### config.mk
export PLATFORM = asap7
export DESIGN_NAME = alu_issue_wb
export DESIGN_NICKNAME = d
export VERILOG_FILES = /design/src/rtl/alu_issue_wb.sv
export SDC_FILE = /design/constraint.sdc
export NUM_CORES = 1
export LEC_CHECK = 0
export BUFFER_PORTS_ARGS = -buffer_cell BUFx2_ASAP7_75t_R
export CAP_MARGIN = 30
export CELL_PAD_IN_SITES_DETAIL_PLACEMENT = 0
export CELL_PAD_IN_SITES_GLOBAL_PLACEMENT = 1
export CORE_AREA = 1.5 1.5 28.1 28.3
export CORNER = BC
export DETAILED_ROUTE_END_ITERATION = 10
export DIE_AREA = 0 0 29.6 29.8
export GPL_TIMING_DRIVEN = 0
export MAX_ROUTING_LAYER = M5
export PLACE_DENSITY_LB_ADDON = 0.1
export SLEW_MARGIN = 0
export SYNTH_ARGS = -nofsm -noshare
export SYNTH_HDL_FRONTEND = slang
export SYNTH_SLANG_ARGS = --single-unit
### constraint.sdc
# times in ps, capacitances in fF
create_clock -name clk -period 410 [get_ports clk]
set_clock_uncertainty 15 [all_clocks]
set_input_delay 82 -clock clk [delete_from_list [all_inputs] [get_ports clk]]
set_output_delay 82 -clock clk [all_outputs]
set_load 0.5 [all_outputs]
### src/rtl/alu_issue_wb.sv
// Operand-fetch / writeback stage around an 8-bit ALU: 32x8 register file,
// N/Z/C status, valid/ready op intake, timed ALU wait, then Rd (and Rd+1) writeback.
//   clk, rst        : clock, asynchronous active-low reset
//   in_*            : decoded op (valid/ready handshake)
//   alu_* out       : registered ALU operands, opcode and carry-in
//   alu_* in        : ALU result and flags
//   sreg_o, done    : {N,Z,C} status and writeback pulse
//   dbg_addr/data   : combinational register-file read port
module alu_issue_wb #(
  parameter int RESULT_LAT = 1,
  parameter int NREGS      = 32
) (
  input  logic        clk,
  input  logic        rst,
  input  logic        in_valid,
  output logic        in_ready,
  input  logic [7:0]  in_opcode,
  input  logic [4:0]  in_rd,
  input  logic [4:0]  in_rr,
  input  logic [7:0]  in_imm,
  input  logic        in_use_imm,
  input  logic        in_wide,
  input  logic        in_flag_we,
  output logic [7:0]  alu_rd,
  output logic [7:0]  alu_rr,
  output logic        alu_ci,
  output logic [7:0]  alu_opcode,
  input  logic [15:0] alu_data_o,
  input  logic        alu_co,
  input  logic        alu_zo,
  input  logic        alu_no,
  output logic [2:0]  sreg_o,
  output logic        done,
  input  logic [4:0]  dbg_addr,
  output logic [7:0]  dbg_data
);

  localparam int CW = (RESULT_LAT < 2) ? 1 : $clog2(RESULT_LAT + 1);
  localparam logic [5:0] NR = 6'(NREGS);

  typedef enum logic [1:0] {
    IDLE = 2'd0,
    EXEC = 2'd1,
    WB   = 2'd2
  } state_t;

  state_t        r_state;
  state_t        w_next;
  logic          w_accept;

  logic [7:0]    r_regs [NREGS];
  logic          r_n;
  logic          r_z;
  logic          r_c;

  logic [CW-1:0] r_cnt;
  logic [4:0]    r_rd;
  logic          r_wide;
  logic          r_flag_we;
  logic [15:0]   r_res;
  logic          r_res_n;
  logic          r_res_z;
  logic          r_res_c;

  logic [7:0]    w_rd_val;
  logic [7:0]    w_rr_val;
  logic [4:0]    w_rd_hi;

  always_comb begin
    w_rd_val = 8'h00;
    w_rr_val = 8'h00;
    dbg_data = 8'h00;
    if ({1'b0, in_rd} < NR)
      w_rd_val = r_regs[in_rd];
    if ({1'b0, in_rr} < NR)
      w_rr_val = r_regs[in_rr];
    if ({1'b0, dbg_addr} < NR)
      dbg_data = r_regs[dbg_addr];
  end

  // 5-bit add gives the R31 -> R0 wrap for wide results
  assign w_rd_hi = r_rd + 5'd1;

  always_comb begin
    w_next   = r_state;
    w_accept = 1'b0;
    unique case (r_state)
      IDLE: begin
        if (in_valid) begin
          w_accept = 1'b1;
          w_next   = EXEC;
        end
      end
      EXEC: begin
        if (r_cnt == CW'(1))
          w_next = WB;
      end
      WB:      w_next = IDLE;
      default: w_next = IDLE;
    endcase
  end

  assign in_ready = (r_state == IDLE);
  assign done     = (r_state == WB);
  assign sreg_o   = {r_n, r_z, r_c};

  always_ff @(posedge clk or negedge rst) begin
    if (!rst)
      r_state <= IDLE;
    else
      r_state <= w_next;
  end

  always_ff @(posedge clk or negedge rst) begin
    if (!rst) begin
      alu_rd     <= 8'h00;
      alu_rr     <= 8'h00;
      alu_ci     <= 1'b0;
      alu_opcode <= 8'h00;
      r_cnt      <= '0;
      r_rd       <= 5'd0;
      r_wide     <= 1'b0;
      r_flag_we  <= 1'b0;
      r_res      <= 16'h0000;
      r_res_n    <= 1'b0;
      r_res_z    <= 1'b0;
      r_res_c    <= 1'b0;
    end else begin
      if (w_accept) begin
        alu_rd     <= w_rd_val;
        alu_rr     <= in_use_imm ? in_imm : w_rr_val;
        alu_ci     <= r_c;
        alu_opcode <= in_opcode;
        r_cnt      <= CW'(RESULT_LAT);
        r_rd       <= in_rd;
        r_wide     <= in_wide;
        r_flag_we  <= in_flag_we;
      end else if (r_state == EXEC) begin
        r_cnt <= r_cnt - CW'(1);
        if (r_cnt == CW'(1)) begin
          r_res   <= alu_data_o;
          r_res_n <= alu_no;
          r_res_z <= alu_zo;
          r_res_c <= alu_co;
        end
      end
    end
  end

  always_ff @(posedge clk or negedge rst) begin
    if (!rst) begin
      for (int i = 0; i < NREGS; i++)
        r_regs[i] <= 8'h00;
      r_n <= 1'b0;
      r_z <= 1'b0;
      r_c <= 1'b0;
    end else if (r_state == WB) begin
      if ({1'b0, r_rd} < NR)
        r_regs[r_rd] <= r_res[7:0];
      if (r_wide && ({1'b0, w_rd_hi} < NR))
        r_regs[w_rd_hi] <= r_res[15:8];
      if (r_flag_we) begin
        r_n <= r_res_n;
        r_z <= r_res_z;
        r_c <= r_res_c;
      end
    end
  end

endmodule
==> flow_summary_export.csv, run 1 <==
group,metric,value,unit
outcome,outcome,"finished, violations left",
outcome,violations,"slew limit, setup timing",
grt,grt_pass1_vias,26500,
floorplan,dieArea,882,um2
floorplan,rows,98,
timing,rsz0062_at_grt,"no",
worst_setup_path,cp_cell_sequence,"BUFx2 > BUFx2 > BUFx2 > NAND2x1 > OA211x2 > OR3x1 > AND3x1 > OR3x1 > AND2x2 > BUFx2",
timing,max_freq,2430,MHz
clocking,cts_sinks,313,
cells_and_area,multiInputGateArea,202,um2
power_and_ir_drop,leakagePower,207,nW
clocking,cts-root-buf,"BUFx8",
timing,tightestPinTransition,393,ps
floorplan,die_x,29.6,um
min_path,hold_path.class,"in -> reg",
grt,grt_start_max_net_pins,126,
worst_setup_path,cp.arrival,314,ps
clocking,clkLatencyLatePin,76,ps
floorplan,die_h,29.8,um
cells_and_area,layout-drive-gt1-share,0.371,
timing,slew_viol_final,90,
place,port_buffers,84,
drt,antenna_left,0,
worst_setup_path,endpoint_kind,"primary output",
power_and_ir_drop,swShare,0.483,
logic_synthesis,syn_avg_cell_area,0.134,um2
place,gp_congestion,0.902,
timing,fin_crit_sh,1.00,
drt,dr.pass1.iters,6,
worst_setup_path,crit_slowest_cell,"BUFx2",
drt,dr_total_vias,33800,
timing,finalHoldViolCount,0,
cells_and_area,finalNetCount,3110,
worst_setup_path,worstPathMaxFanout,10,
power_and_ir_drop,seqPwrFrac,0.366,
drt,wl_per_cell,4.50,um
logic_synthesis,synthTopCellsByArea,"DFFASRHQNx1 34%, OA211x2 12%, NAND2x1 9.3%",
grt,grt_overflow,0,
drt,drt_iter0_drc,1484,
timing,slew_headroom,-0.228,
logic_synthesis,yosysWarnings,1,
logic_synthesis,synthCells,2617,
power_and_ir_drop,power.switching,3.04,mW
power_and_ir_drop,combPwrFrac,0.492,
logic_synthesis,ys_seq_area_frac,0.339,
floorplan,coreArea,703,um2
timing,tns,-1.54,ps
power_and_ir_drop,power,6.29,mW
power_and_ir_drop,p_clk_frac,0.142,
logic_synthesis,synth-seq-cells,313,
logic_synthesis,synth_top_area_cell,"DFFASRHQNx1",
cells_and_area,synthToLayoutAreaGrowth,10.5,%
worst_setup_path,slowest_delay,38,ps
floorplan,io_pins,94,
clocking,htreeDepth,1,
timing,worst_slack,-1.41,ps
power_and_ir_drop,cellPowerDensity,16200,nW/um2
worst_setup_path,worst_path_most_repeated_cell,"BUFx2",
floorplan,initial_core_util,0.498,
cells_and_area,num_antenna_cells,0,
timing,setup_viol,2,
worst_setup_path,startpoint_type,"input port",
worst_setup_path,timing.setup.critical_path_class,"in -> out",
cells_and_area,seq_area,119,um2
logic_synthesis,synthesis.area,350,um2
clocking,path_clk_slew,14,ps
drt,wirelength,14.9,mm
place,placed_area,378,um2
logic_synthesis,netlist.area_leader.share,0.339,
logic_synthesis,synth_common_cells,"372 x NAND2x1, 360 x OA211x2, 313 x DFFASRHQNx1",
clocking,cts_inserted_buffers,19,
flow_run,max_cap_viol_count,0,
grt,grt_pass1_wl,19.8,mm
drt,drc,0,
logic_synthesis,ys.flop_type,"DFFASRHQNx1",
grt,grtUsageTotal,0.250,
clocking,cts_buffer_depth,3,
clocking,tritoncts,"done",
cells_and_area,fin_area,387,um2
worst_setup_path,required,313,ps
logic_synthesis,yosysUniqueCellTypes,30,
logic_synthesis,synth.most_common_cell,"NAND2x1",
power_and_ir_drop,ir_drop,6660,uV
drt,avgViaCountPerCell,10.2,
timing,layout_min_cycle_time,411,ps
logic_synthesis,synthArstFlopShare,1.00,
power_and_ir_drop,p_int,3.25,mW
cells_and_area,nFillCells,3822,
place,dp_hpwl,11.6,mm
[cells by family (layout without fill, tap and decap cells)]
logic type | count (synthesis) | count (layout) | share of synthesized area
buffers and inverters | 490 | 627 | 0.0861
and+or+nand+nor | 769 | 769 | 0.193
AOI/OAI and AO/OA | 1044 | 1044 | 0.382
DFF | 313 | 313 | 0.339
other | 1 | 313 | 0.000125
[layout make-up]
class | count | share of cell area
multi-input cells | 1813 | 0.520
repair buffers | 104 | 0.0221
clock buffers | 24 | 0.0161
flip-flops and latches | 313 | 0.306
inverters | 205 | 0.0232
plain buffers | 285 | 0.0547
well taps | 246 | 0.0185
clock inverters | 9 | 0.00313
tie cells | 313 | 0.0354
[power groups by stage]
stage          clock (mW)  sequential [mW]  combinational (mW)
6_report            0.895             2.30                3.09
5_1_grt             0.923             2.30                3.13
4_1_cts             0.892             2.27                3.00
3_5_place_dp            0             2.29                2.98
3_3_place_gp            0             2.30                2.96
2_1_floorplan           0             2.06                2.33
[layer usage]
metal,GRT usage,wire length [um]
M2,0.435,4520
M3,0.377,6870
M4,0.0933,2900
M5,0.0390,615
M6,-,0
M7,-,0
[final timing paths]
kind / startpoint / to / slack (ps) / cells after the start
max in group asynchronous: rst / r_regs[230]$_DFFE_PN0P_ / 106 / 3
worst min register to register: r_regs[25]$_DFFE_PN0P_ / r_regs[25]$_DFFE_PN0P_ / 24 / 1
worst max register to register: r_rd[0]$_DFFE_PN0P_ / r_regs[145]$_DFFE_PN0P_ / 111 / 7
worst min-delay path: alu_data_o[10] / r_res[10]$_DFFE_PN0P_ / 9 / 2
min in group asynchronous: rst / r_regs[177]$_DFFE_PN0P_ / 12 / 2
worst max-delay path: dbg_addr[1] / dbg_data[4] / -1 / 10
[state kept, by name, indices dropped and copies added, names as in the netlist, 2 cells and up]
register / flops
alu_opcode: 8
r_regs: 256
alu_rd: 8
r_state: 2
alu_rr: 8
r_rd: 5
r_res: 16
[repair_timing]
item	in CTS	in global routing
gates resized for setup	0	1
endpoints found under the setup margin	0	1
setup buffers	0	0
hold endpoints to repair	17	0
hold buffers	17	0
[metrics by stage]
stage	setup WS [ps]	cells	util	hold slack (ps)
3_5_place_dp	11.1	3262	0.538	23.2
5_1_grt	3.68	3312	0.551	6.08
4_1_cts	3.92	3312	0.551	1.59
6_report	-1.41	3312	0.551	8.52
2_1_floorplan	68.0	2929	-	22.3
3_3_place_gp	-135	3259	0.537	23.3
[layout by cell type, fill, tap and decap left out, drive strengths merged, types with 30 or more instances in the layout]
| cell | instances |
|---|---|
| BUF | 413 |
| AND3 | 54 |
| OA22 | 174 |
| DFFASRHQN | 313 |
| OAI22 | 185 |
| OR3 | 176 |
| OR2 | 39 |
| NAND2 | 372 |
| INV | 213 |
| NOR2 | 30 |
| AND2 | 79 |
| AOI22 | 72 |
| TIEHI | 313 |
| AO21 | 67 |
| AO32 | 72 |
| OA211 | 360 |
[worst max-delay path, delay by kind of cell]
family | cells | cell delay, ps
buffers and inverters | 4 | 95
and+or+nand+nor | 5 | 97
AOI/OAI and AO/OA | 1 | 28
(Power assumes the default switching activity.)
==> run 2, diff against run 1 <==
--- a/config.mk
+++ b/config.mk
@@ -16,6 +16,7 @@
 export GPL_TIMING_DRIVEN = 0
 export MAX_ROUTING_LAYER = M5
 export PLACE_DENSITY_LB_ADDON = 0.1
+export SETUP_SLACK_MARGIN = 30.0
 export SLEW_MARGIN = 0
 export SYNTH_ARGS = -nofsm -noshare
 export SYNTH_HDL_FRONTEND = slang
==> flow_summary_export.csv, run 2 (same netlist as run 1, synthesis figures left out) <==
group,metric,value,unit
cells_and_area,final_cell_mix,"371 x NAND2x1, 360 x OA211x2, 340 x BUFx2",
power_and_ir_drop,ir_drop,6720,uV
timing,finalHoldViolCount,0,
worst_setup_path,cp.arrival,287,ps
cells_and_area,reg_top3,"r_regs x256, r_res x16",
outcome,outcome,"finished, violations left",
place,dp_hpwl,11.6,mm
floorplan,die_h,29.8,um
floorplan,rows,98,
clocking,cts_inserted_buffers,19,
cells_and_area,fin_cells,3315,
drt,wl_per_cell,4.50,um
cells_and_area,largest_reg_flops,256,
worst_setup_path,reg2regPathDepth,7,
min_path,hold_path_depth,2,
place,place_inst,3262,
worst_setup_path,r2r-start,"r_rd[0]$_DFFE_PN0P_",
place,place_ws,11.1,ps
worst_setup_path,path_buf_inv,4,
min_path,holdPathEnd,"r_res[10]$_DFFE_PN0P_",
outcome,violations,"slew limit",
worst_setup_path,slowest_delay,29,ps
power_and_ir_drop,seqPwrFrac,0.365,
worst_setup_path,timing.setup.critical_path_class,"in -> out",
power_and_ir_drop,cellPowerDensity,16200,nW/um2
power_and_ir_drop,p_clk_frac,0.142,
cells_and_area,finalNetCount,3113,
cells_and_area,mostFrequentLayoutCell,"NAND2x1",
worst_setup_path,cp_cell_sequence,"BUFx3 > BUFx4f > BUFx3 > OA211x2 > OR3x1 > AND3x1 > OR3x1 > AND2x2 > BUFx2",
worst_setup_path,worstPathMaxFanout,10,
cells_and_area,registers.top_by_ff_count,"r_regs",
timing,rsz0062_at_grt,"no",
flow_run,max_cap_viol_count,0,
floorplan,io_pins,94,
min_path,hold_start,"alu_data_o[10]",
timing,fin_crit_sh,0.936,
worst_setup_path,crit_slowest_cell,"OA211x2",
grt,grtUsageTotal,0.250,
drt,wirelength,14.9,mm
timing,max_freq,2600,MHz
worst_setup_path,r2r_slack,113,ps
clocking,path_clk_slew,14,ps
drt,drt_iter0_drc,1536,
timing,fin_hold_ws,7.85,ps
power_and_ir_drop,swShare,0.483,
power_and_ir_drop,p_int,3.26,mW
timing,tightestPinTransition,328,ps
power_and_ir_drop,leakagePower,208,nW
worst_setup_path,endpoint_kind,"primary output",
min_path,hold_path.class,"in -> reg",
timing,layout_min_cycle_time,384,ps
timing,setup_viol,0,
cells_and_area,synthToLayoutAreaGrowth,10.9,%
cells_and_area,layout-drive-gt1-share,0.371,
place,gp_congestion,0.902,
clocking,cts_buffer_depth,3,
drt,avgViaCountPerCell,10.2,
grt,grt_pass1_wl,19.8,mm
floorplan,dieArea,882,um2
worst_setup_path,startpoint_type,"input port",
power_and_ir_drop,combPwrFrac,0.493,
timing,slew_viol_final,44,
timing,worst_slack,26.1,ps
cells_and_area,num_antenna_cells,0,
drt,dr.pass1.iters,5,
grt,grt_start_max_net_pins,126,
floorplan,die_x,29.6,um
clocking,cts-root-buf,"BUFx8",
timing,slew_headroom,-0.0257,
floorplan,initial_core_util,0.498,
worst_setup_path,crit_family,"simple AND/OR/NAND/NOR gates",
worst_setup_path,r2r_end,"r_regs[145]$_DFFE_PN0P_",
power_and_ir_drop,power.switching,3.04,mW
drt,drc,0,
drt,antenna_left,0,
clocking,htreeDepth,1,
floorplan,coreArea,703,um2
cells_and_area,fin_util,0.553,
grt,grt_overflow,0,
clocking,tritoncts,"done",
drt,dr_total_vias,34000,
place,port_buffers,84,
grt,grt_pass1_vias,26400,
clocking,cts_sinks,313,
clocking,clkLatencyLatePin,77,ps
worst_setup_path,required,313,ps
run 2: changes by cell type in the layout (fill, tap and decap cells not counted), sizes merged:
cell,delta
BUF,+3
run 2: worst register-to-register path, stage delays in order (launching register included):
cell         delay (ps)
DFFASRHQNx1          55
BUFx2                33
AND2x2               24
NAND2x1              32
OR2x2                25
BUFx2                24
AOI21x1              39
OAI22x1              28
run 2: per-layer routing:
metal,track usage,vias up,wire [um]
M2,0.436,18700,4600
M3,0.376,4379,6860
M4,0.0923,540,2840
M1,-,10300,-
M5,0.0392,0,621
M7,-,-,0
M6,-,0,0
run 2: how the worst max path moves through the flow:
stage                                      start                       to  slack (ps)  depth (start not counted)
after floorplan                      dbg_addr[1]              dbg_data[0]          68                          9
after global placement                       rst  r_regs[243]$_DFFE_PN0P_        -135                          1
after detailed placement             dbg_addr[1]              dbg_data[4]          11                         10
after CTS                 r_state[1]$_DFFE_PN0P_                     done          29                          6
after global routing                 dbg_addr[1]              dbg_data[5]          31                          9
final                                dbg_addr[1]              dbg_data[4]          26                          9
run 2: through the flow:
step	power (mW)	setup TNS, ps	area [um2]
after global routing	6.37	0	388
after detailed placement	5.28	0	378
after CTS	6.16	0	388
final	6.29	0	388
after floorplan	4.40	0	364
after global placement	5.26	-26389	377
run 2: area by class of cell:
class	count	area [um2]
fill	3821	315
multi-input combinational	1813	202
sequential	313	119
buffer	285	22.1
tie	313	13.7
inverter	205	9.01
timing repair buffer	107	8.81
tap	246	7.17
clock buffer	24	6.23
clock inverter	9	1.21
run 2: power by group through the flow:
stage          registers, mW  logic (mW)  clock network [mW]
6_report                2.30        3.10               0.894
5_1_grt                 2.30        3.15               0.923
4_1_cts                 2.27        3.00               0.892
3_5_place_dp            2.29        2.98                   0
3_3_place_gp            2.30        2.96                   0
2_1_floorplan           2.06        2.33                   0
run 2: what timing repair did:
action | CTS | global route
setup buffers | 0 | 2
hold buffers | 17 | 0
resized for setup | 43 | 9
hold endpoints to repair | 17 | 0
cloned | 0 | 1
endpoints found under the setup margin | 9 | 9
==> run 3, diff against run 2 <==
--- a/config.mk
+++ b/config.mk
@@ -9,10 +9,10 @@
 export CAP_MARGIN = 30
 export CELL_PAD_IN_SITES_DETAIL_PLACEMENT = 0
 export CELL_PAD_IN_SITES_GLOBAL_PLACEMENT = 1
-export CORE_AREA = 1.5 1.5 28.1 28.3
+export CORE_AREA = 1.2 1.2 26.6 29.3
 export CORNER = BC
 export DETAILED_ROUTE_END_ITERATION = 10
-export DIE_AREA = 0 0 29.6 29.8
+export DIE_AREA = 0 0 27.8 30.5
 export GPL_TIMING_DRIVEN = 0
 export MAX_ROUTING_LAYER = M5
 export PLACE_DENSITY_LB_ADDON = 0.1
==> constraint.sdc (replaced) <==
# times in ps, capacitances in fF
create_clock -name clk -period 410 [get_ports clk]
set_clock_uncertainty 15 [all_clocks]
set_input_delay 82 -clock clk [delete_from_list [all_inputs] [get_ports clk]]
set_output_delay 82 -clock clk [all_outputs]
set_load 5 [all_outputs]
==> flow_summary_export.csv, run 3 (same netlist as run 1, synthesis figures left out) <==
group,metric,value,unit
outcome,outcome,"complete, no violations",
cells_and_area,final_cell_mix,"371 x NAND2x1, 360 x OA211x2, 331 x BUFx2",
timing,rsz0062_at_grt,"yes",
worst_setup_path,endpoint_kind,"primary output",
place,gp_congestion,0.832,
cells_and_area,fin_util,0.555,
drt,dr.pass1.iters,6,
grt,grt_start_max_net_pins,100,
drt,wl_per_cell,4.50,um
worst_setup_path,timing.setup.critical_path_class,"in -> out",
cells_and_area,largest_reg_flops,256,
cells_and_area,num_antenna_cells,0,
place,placed_area,379,um2
clocking,tritoncts,"done",
clocking,cts-root-buf,"BUFx8",
flow_run,max_cap_viol_count,0,
clocking,htreeDepth,1,
floorplan,dieArea,848,um2
min_path,hold_path.class,"in -> async",
timing,fin_hold_ws,2.72,ps
power_and_ir_drop,cellPowerDensity,16500,nW/um2
timing,max_freq,2580,MHz
floorplan,io_pins,94,
drt,drc,0,
power_and_ir_drop,ir_drop,7140,uV
clocking,cts_inserted_buffers,19,
floorplan,die_h,30.5,um
cells_and_area,nFillCells,3922,
worst_setup_path,worstPathMaxFanout,10,
cells_and_area,fin_area,391,um2
cells_and_area,registers.top_by_ff_count,"r_regs",
worst_setup_path,crit_slowest_cell,"OA211x2",
worst_setup_path,r2r_slack,106,ps
worst_setup_path,r2r-start,"r_rd[4]$_DFFE_PN0P_",
worst_setup_path,startpoint_type,"input port",
grt,grt_pass1_vias,26800,
worst_setup_path,path_buf_inv,4,
clocking,cts_sinks,313,
drt,avgViaCountPerCell,10.0,
timing,fin_crit_sh,0.947,
worst_setup_path,cp.arrival,291,ps
power_and_ir_drop,leakagePower,210,nW
clocking,path_clk_slew,15,ps
place,dp_hpwl,11.7,mm
timing,tightestPinTransition,272,ps
cells_and_area,reg_top3,"r_regs x256, r_res x16",
grt,grt_pass1_wl,20.0,mm
drt,wirelength,15.0,mm
drt,drt_iter0_drc,1339,
timing,slew_headroom,0.151,
cells_and_area,mostFrequentLayoutCell,"NAND2x1",
worst_setup_path,reg2regPathDepth,7,
floorplan,die_x,27.8,um
drt,dr_total_vias,33500,
drt,antenna_left,0,
worst_setup_path,crit_family,"simple AND/OR/NAND/NOR gates",
floorplan,coreArea,704,um2
clocking,cts_buffer_depth,3,
timing,layout_min_cycle_time,388,ps
timing,setup_viol,0,
worst_setup_path,r2r_end,"r_regs[8]$_DFFE_PN0P_",
timing,finalHoldViolCount,0,
place,port_buffers,84,
cells_and_area,layout-drive-gt1-share,0.373,
cells_and_area,synthToLayoutAreaGrowth,11.5,%
timing,slew_viol_final,0,
worst_setup_path,cp_cell_sequence,"BUFx2 > BUFx3 > BUFx3 > OA211x2 > OR3x1 > AND3x1 > OR3x1 > AND2x2 > BUFx2",
grt,grtUsageTotal,0.265,
floorplan,initial_core_util,0.497,
grt,grt_overflow,0,
cells_and_area,finalNetCount,3119,
worst_setup_path,slowest_delay,33,ps
clocking,clkLatencyLatePin,78,ps
worst_setup_path,required,313,ps
floorplan,rows,103,
==> run 3: cell types whose count changed in the layout (fill, tap and decap cells not counted), sizes merged <==
cell,before,now
BUF,416,424
INV,213,211
CKINVDC,1,2
==> run 3: worst reg2reg max path, delay by kind of cell (launching register included) <==
| family | cells | stage delay [ps] |
|---|---|---|
| simple gates | 3 | 86 |
| flops | 1 | 52 |
| compound gates | 2 | 73 |
| buf+inv | 2 | 55 |
==> run 3: power breakdown <==
group	switching [mW]	internal (mW)	total [mW]
combinational	1.99	1.25	3.24
clock	0.455	0.495	0.951
sequential	0.705	1.57	2.28
total	3.15	3.32	6.47
==> run 3: worst max path at each step <==
stage	startpoint	to	slack [ps]	cells past startpoint
floorplan	dbg_addr[1]	dbg_data[0]	61	9
global placement	rst	r_regs[240]$_DFFE_PN0P_	-122	1
detailed placement	dbg_addr[1]	dbg_data[4]	10	10
CTS	r_state[0]$_DFFE_PN0P_	done	30	5
global route	dbg_addr[0]	dbg_data[5]	29	9
finish	dbg_addr[0]	dbg_data[5]	22	9
==> run 3: layout make-up <==
class / instances / area (um2) / share of cell area
inverter: 205 / 9.01 / 0.0231
tie: 313 / 13.7 / 0.0350
tap: 258 / 7.52 / 0.0193
buffer: 285 / 22.9 / 0.0585
clock buffer: 26 / 7.00 / 0.0179
clock inverter: 8 / 1.24 / 0.00317
timing repair buffer: 113 / 9.20 / 0.0235
sequential: 313 / 119 / 0.304
multi-input combinational: 1813 / 202 / 0.516
==> run 3: per-stage QoR <==
stage	power (mW)	setup slack, ps	TNS (ps)	instances
2_1_floorplan	4.50	61.5	0	2929
3_3_place_gp	5.36	-122	-24495	3271
3_5_place_dp	5.38	9.56	0	3274
4_1_cts	6.32	29.7	0	3328
5_1_grt	6.54	29.0	0	3334
6_report	6.47	21.9	0	3334
==> run 3: repair_timing <==
item | in CTS | in global routing
setup endpoints to repair | 9 | 7
cloned | 0 | 2
endpoints found under the hold margin | 36 | 0
gates resized for setup | 65 | 15
pin swaps | 0 | 1
hold buffers | 19 | 0
setup buffers | 1 | 4
==> run 3: routing by layer <==
metal	up-vias	global-route usage	routed length [um]
M1	10400	-	-
M2	18300	0.446	4510
M3	4178	0.404	6980
M4	593	0.0873	2710
M5	0	0.0620	798
M6	0	-	0
M7	-	-	0
